`src/rtl/timer_sched_pkg.sv`:
```
// timer_sched_pkg: shared state encoding and elaboration helpers for the timer scheduler.
package timer_sched_pkg;
  typedef enum logic [1:0] {IDLE, RUN, DONE} state_e;
  function automatic int PRESC_OF(input int clk_hz, input int tick_hz);
    return clk_hz / tick_hz;
  endfunction
  function automatic int idx_w(input int n);
    return n > 1 ? $clog2(n) : 1;
  endfunction
endpackage

```
`src/rtl/timer_sched_if.sv`:
```
// timer_sched_if: requester-side bus of the shared countdown timer.
interface timer_sched_if #(
  parameter int N_REQ = 4,
  parameter int DUR_W = 16
) ();
  logic [N_REQ-1:0]       req_i;
  logic [N_REQ*DUR_W-1:0] dur_i;
  logic [N_REQ-1:0]       gnt_o;
  logic [N_REQ-1:0]       done_o;
  logic                   busy_o;
  logic                   tick_o;
  logic [DUR_W-1:0]       remain_o;
  modport slave (input req_i, dur_i, output gnt_o, done_o, busy_o, tick_o, remain_o);
  modport master (output req_i, dur_i, input gnt_o, done_o, busy_o, tick_o, remain_o);
endinterface

```
`src/rtl/timer_sched_tick_gen.sv`:
```
// tick_gen: free-running prescaler producing a one-cycle strobe at TICK_FREQ.
module tick_gen
  import timer_sched_pkg::*;
#(
  parameter int CLK_FREQ  = 25_000_000,
  parameter int TICK_FREQ = 1000
) (
  input  logic clk_i,
  input  logic rst_ni,
  output logic tick_o
);
  localparam int PRESC = PRESC_OF(CLK_FREQ, TICK_FREQ);
  localparam int CW = $clog2(PRESC);
  localparam logic [CW-1:0] LAST = CW'(PRESC - 1);
  logic [CW-1:0] cnt_q, cnt_d;
  assign tick_o = cnt_q == LAST;
  assign cnt_d = tick_o ? '0 : cnt_q + 1'b1;
  always_ff @(posedge clk_i or negedge rst_ni)
    if (!rst_ni) cnt_q <= '0;
    else cnt_q <= cnt_d;
endmodule

```
`src/rtl/timer_sched.sv`:
```
// timer_sched: round-robin sharing of one tick-based countdown timer among N_REQ requesters.
// Define TIMER_SCHED_ABORT_EN to let the owner cancel its run by dropping its request.
module timer_sched
  import timer_sched_pkg::*;
#(
  parameter int CLK_FREQ  = 25_000_000,
  parameter int TICK_FREQ = 1000,
  parameter int N_REQ     = 4,
  parameter int DUR_W     = 16
) (
  input logic           clk_i,
  input logic           rst_ni,
  timer_sched_if.slave  bus
);
  localparam int PRESC = PRESC_OF(CLK_FREQ, TICK_FREQ);
  localparam int IW = idx_w(N_REQ);
  if (PRESC < 2) begin : g_bad_presc
    $error("timer_sched: PRESC must be >= 2");
  end
  if (N_REQ < 2) begin : g_bad_nreq
    $error("timer_sched: N_REQ must be >= 2");
  end
  state_e           state_q, state_d;
  logic [IW-1:0]    idx_q, idx_d, ptr_q, ptr_d, idx_nxt;
  logic [DUR_W-1:0] remain_q, remain_d;
  logic [IW:0]      pick;
  logic [N_REQ-1:0] onehot;
  logic             tick, abort;
  tick_gen #(.CLK_FREQ(CLK_FREQ), .TICK_FREQ(TICK_FREQ)) u_tick (
    .clk_i (clk_i),
    .rst_ni(rst_ni),
    .tick_o(tick)
  );
  // Descending scan so the smallest offset from ptr wins; MSB flags a hit.
  function automatic logic [IW:0] rr_pick(input logic [N_REQ-1:0] req, input logic [IW-1:0] ptr);
    logic [IW:0] r;
    int j;
    r = '0;
    for (int i = N_REQ - 1; i >= 0; i--) begin
      j = (int'(ptr) + i) % N_REQ;
      if (req[j]) r = {1'b1, IW'(j)};
    end
    return r;
  endfunction
  assign pick = rr_pick(bus.req_i, ptr_q);
  assign idx_nxt = idx_q == IW'(N_REQ - 1) ? '0 : idx_q + 1'b1;
`ifdef TIMER_SCHED_ABORT_EN
  assign abort = state_q == RUN && !bus.req_i[idx_q];
`else
  assign abort = 1'b0;
`endif
  always_comb begin
    state_d  = state_q;
    idx_d    = idx_q;
    ptr_d    = ptr_q;
    remain_d = remain_q;
    unique case (state_q)
      IDLE: if (pick[IW]) begin
        state_d  = RUN;
        idx_d    = pick[IW-1:0];
        remain_d = bus.dur_i[pick[IW-1:0]*DUR_W +: DUR_W];
      end
      RUN: if (abort) begin
        state_d  = IDLE;
        remain_d = '0;
        ptr_d    = idx_nxt;
      end else if (remain_q == '0) begin
        state_d = DONE;
      end else if (tick) begin
        remain_d = remain_q - 1'b1;
        state_d  = remain_q == DUR_W'(1) ? DONE : RUN;
      end
      DONE: begin
        state_d = IDLE;
        ptr_d   = idx_nxt;
      end
      default: state_d = IDLE;
    endcase
  end
  always_ff @(posedge clk_i or negedge rst_ni)
    if (!rst_ni) begin
      state_q  <= IDLE;
      idx_q    <= '0;
      ptr_q    <= '0;
      remain_q <= '0;
    end else begin
      state_q  <= state_d;
      idx_q    <= idx_d;
      ptr_q    <= ptr_d;
      remain_q <= remain_d;
    end
  assign onehot       = {{(N_REQ-1){1'b0}}, 1'b1} << idx_q;
  assign bus.gnt_o    = state_q == IDLE ? '0 : onehot;
  assign bus.done_o   = state_q == DONE ? onehot : '0;
  assign bus.busy_o   = state_q != IDLE;
  assign bus.tick_o   = tick;
  assign bus.remain_o = remain_q;
endmodule

```
`src/flat_wrapper.sv`:
```
// flat-port wrapper written by rule: the top's interface ports become plain ports
module timer_sched_flat import timer_sched_pkg::*;
#(
  parameter int CLK_FREQ  = 25_000_000,
  parameter int TICK_FREQ = 1000,
  parameter int N_REQ     = 4,
  parameter int DUR_W     = 16
)
  (clk_i, rst_ni, bus_req_i, bus_dur_i, bus_gnt_o, bus_done_o, bus_busy_o, bus_tick_o, bus_remain_o);
  timer_sched_if #(.N_REQ(N_REQ), .DUR_W(DUR_W)) bus_i ();
  input logic clk_i;
  input logic rst_ni;
  input wire logic [$bits(bus_i.req_i)-1:0] bus_req_i;
  input wire logic [$bits(bus_i.dur_i)-1:0] bus_dur_i;
  output wire logic [$bits(bus_i.gnt_o)-1:0] bus_gnt_o;
  output wire logic [$bits(bus_i.done_o)-1:0] bus_done_o;
  output wire logic [$bits(bus_i.busy_o)-1:0] bus_busy_o;
  output wire logic [$bits(bus_i.tick_o)-1:0] bus_tick_o;
  output wire logic [$bits(bus_i.remain_o)-1:0] bus_remain_o;
  assign bus_i.req_i = bus_req_i;
  assign bus_i.dur_i = bus_dur_i;
  assign bus_gnt_o = bus_i.gnt_o;
  assign bus_done_o = bus_i.done_o;
  assign bus_busy_o = bus_i.busy_o;
  assign bus_tick_o = bus_i.tick_o;
  assign bus_remain_o = bus_i.remain_o;
  timer_sched #(.CLK_FREQ(CLK_FREQ), .TICK_FREQ(TICK_FREQ), .N_REQ(N_REQ), .DUR_W(DUR_W)) u_core (.clk_i(clk_i), .rst_ni(rst_ni), .bus(bus_i));
endmodule
```
`config.mk`:
```
export PLATFORM = ihp-sg13g2
export DESIGN_NAME = timer_sched_flat
export DESIGN_NICKNAME = d
export VERILOG_FILES = /design/src/rtl/timer_sched_pkg.sv /design/src/rtl/timer_sched_if.sv /design/src/rtl/timer_sched_tick_gen.sv /design/src/rtl/timer_sched.sv /design/src/flat_wrapper.sv
export SDC_FILE = /design/constraint.sdc
export NUM_CORES = 1
export LEC_CHECK = 0
export BUFFER_PORTS_ARGS = -buffer_cell sg13g2_buf_4
export CORE_UTILIZATION = 45
export CTS_BUF_LIST = sg13g2_buf_16
export DETAILED_ROUTE_END_ITERATION = 12
export PLACE_DENSITY = 0.82
export SETUP_SLACK_MARGIN = 0.2
export SLEW_MARGIN = 20
export SYNTH_ARGS = -nofsm -noshare
export SYNTH_HDL_FRONTEND = slang
export SYNTH_SLANG_ARGS = --single-unit
```
`constraint.sdc`:
```
create_clock -name clk_i -period 1.19 [get_ports clk_i]
set_input_delay 0.238 -clock clk_i [delete_from_list [all_inputs] [get_ports clk_i]]
set_output_delay 0.238 -clock clk_i [all_outputs]
set_load 0.01 [all_outputs]
```
==> flow_summary.ini <==
[status]
status = finished with violations
failed_checks = setup timing

[place]
place_ws_ns = -0.1390
place_area_sq_um = 6457
routabilityCongestion = 0.5998
hpwlAfterDp_microns = 9680
port_buffers = 95
dp_cells = 429

[floorplan]
core-area_sq_um = 9390
initial_utilization = 0.4757
die_area_sq_um = 18130
die_w_microns = 134.6
die-height_microns = 134.6
io_pins = 96
rows = 25
num_tap_cells = 0

[timing]
finalHoldViolCount = 0
fin_ws_ns = -0.1070
finalSetupViolCount = 19
relSlewSlack = 0.9210
drv_fanout = 0
final_max_slew_viol_count = 0
fin_crit_ns = 1.297
period_share = 1.090
tightest_slew_ns = 0.1981
fin_worst_skew_ns = 0.005672
fmax_mhz = 771.0
rsz0062_at_grt = yes

[yosys]
yosysTopAreaCell = dfrbpq_1
ys_seq_area_frac = 0.4058
synth_common_cells = 37 x dfrbpq_1, 33 x nor2_1, 31 x nand2_1
yosys_register_bits = 37
yosysMostFrequentCell = dfrbpq_1
syn_inst = 268
ys_types = 33
synthFlopType = dfrbpq_1
synth_area_sq_um = 4467
synth_warnings = 1
avgSynthCellArea_sq_um = 16.67
synth.top_cell.area_share = 0.4058
ys_top_cells_by_area = dfrbpq_1 41%, mux4_1 14%, nor2_1 5.4%
postSynthNetCount = 338

[global_route]
grt_pass1_vias = 2930
grt_usage = 0.09669
antenna_found_initial = 0
grt_pass1_wl_microns = 19500
grt_max_degree = 9
overflow = 0

[drt]
vias_per_cell = 6.023
drt-metal2-wl_microns = 6867
vias = 2849
drcViolationCount = 0
wl_metal3_microns = 5729
ant_nets = 0
drt_pass1_iterations = 4
top_layer = Metal4
first_iter_violations = 176
wl_per_cell_microns = 28.44
totalWireLength_microns = 13450
wl_metal4_microns = 855

[worst_setup_path]
endpoint_kind = flip-flop
cp_max_fo = 5
crit_type = reg -> reg
startpoint_type = flip-flop
worstPathRequired_ns = 1.22
crit_arrival_ns = 1.32

[cts]
cts_buffers = 9
cts_htree_levels = 3
cts_tree = done
cts_root_buf = buf_16
cts_sinks = 37
clockBufferDepth = 2
clk_latency_ns = 0.16
clkTransAtPathRegs_ns = 0.02
ctsHoldBuffers = 0

[cells_and_area]
antenna_cells = 0
num-nets-final = 538
fin_area_sq_um = 7421
area_growth_pct = 66.13
drive_gt1_frac = 0.4165
stdcell_count = 473
fin_util = 0.7903

[power]
total_power_mw = 3.766
leakage_nw = 205.7
p_per_area_nw_per_um2 = 507.5
ir_worst_vdd_uv = 16260

[hold_path]
min_path_type = in -> async

[flow_run]
drv_cap = 0
flip-flops by register name, summed over array words and instances, names as in the netlist:
signal               flops
u_core.bus.remain_o     16
u_core.u_tick.cnt_q     15
u_core.idx_q             2
u_core.ptr_q             2
u_core.state_q           2
critical path: stages (launching register included):
cell	delay, ns
dfrbpq_2	0.19
and3_2	0.14
nand3_1	0.08
or4_1	0.26
a21o_2	0.18
buf_8	0.09
o21ai_1	0.12
nand3_1	0.10
metal layers:
metal | vias up | global-route usage
Metal5 | - | 0
Metal4 | 0 | 0.005433
Metal3 | 136 | 0.1552
Metal2 | 1304 | 0.2357
Metal1 | 1409 | -
cell usage in the layout, fill, tap and decap left out, drive strengths merged, types with 2 or more instances in the layout:
master / count
a21o: 4
a21oi: 12
a221oi: 2
a22oi: 2
and2: 7
and3: 3
buf: 208
dfrbpq: 37
inv: 22
mux4: 16
nand2: 31
nand2b: 5
nand3: 25
nand4: 6
nor2: 33
nor2b: 7
nor3: 6
nor4: 8
o21ai: 20
or4: 2
xnor2: 10
xor2: 4
power by group:
| part | internal, mW | switching, mW |
|---|---|---|
| Combinational | 0.295 | 0.169 |
| Sequential | 1.70 | 0.0397 |
| Clock | 1.11 | 0.447 |
| Total | 3.11 | 0.655 |
worst paths after layout:
| kind | from | endpoint | slack [ns] | depth (start not counted) |
|---|---|---|---|---|
| max reg2reg | u_core.u_tick.cnt_q[0] | u_core.bus.remain_o[4] | -0.11 | 7 |
| min in group clk_i | u_core.state_q[1] | u_core.state_q[0] | 0.30 | 1 |
| min reg2reg | u_core.state_q[1] | u_core.state_q[0] | 0.30 | 1 |
| max in group asynchronous | rst_ni | u_core.idx_q[1] | 0.54 | 3 |
| min | rst_ni | u_core.u_tick.cnt_q[7] | 0.28 | 1 |
| max | u_core.u_tick.cnt_q[0] | u_core.bus.remain_o[4] | -0.11 | 7 |
logic make-up (layout without fill, tap and decap cells):
| logic type | count (synthesis) | after routing | synth area share |
|---|---|---|---|
| compound gates | 40 | 40 | 0.08934 |
| simple gates | 135 | 135 | 0.2705 |
| buf+inv | 25 | 230 | 0.04834 |
| flops | 37 | 37 | 0.4058 |
| xor+xnor | 14 | 14 | 0.04549 |
| mux | 17 | 17 | 0.1405 |
stage by stage:
step	hold slack [ns]	TNS, ns
after floorplan	0.2499	-0.1485
after global placement	0.2954	-1.339
after detailed placement	0.3040	-1.565
after CTS	0.2689	-0.04826
after global routing	0.2686	-2.064
final	0.2750	-0.8837
area by class of cell:
type                       instances  area [sq um]
inverter                          15         94.35
timing repair buffer             199          2453
multi-input combinational        206          2587
clock inverter                     7         38.10
clock buffer                       9         408.2
fill                             347          1969
sequential                        37          1840
repair_timing:
| item | CTS | global route |
|---|---|---|
| setup buffers | 11 | 17 |
| setup endpoints to repair | 37 | 38 |
| endpoints found under the hold margin | 0 | 0 |
| resized for setup | 29 | 40 |
| pin swaps | 26 | 24 |
No activity file was read; power rests on OpenSTA's default activity.
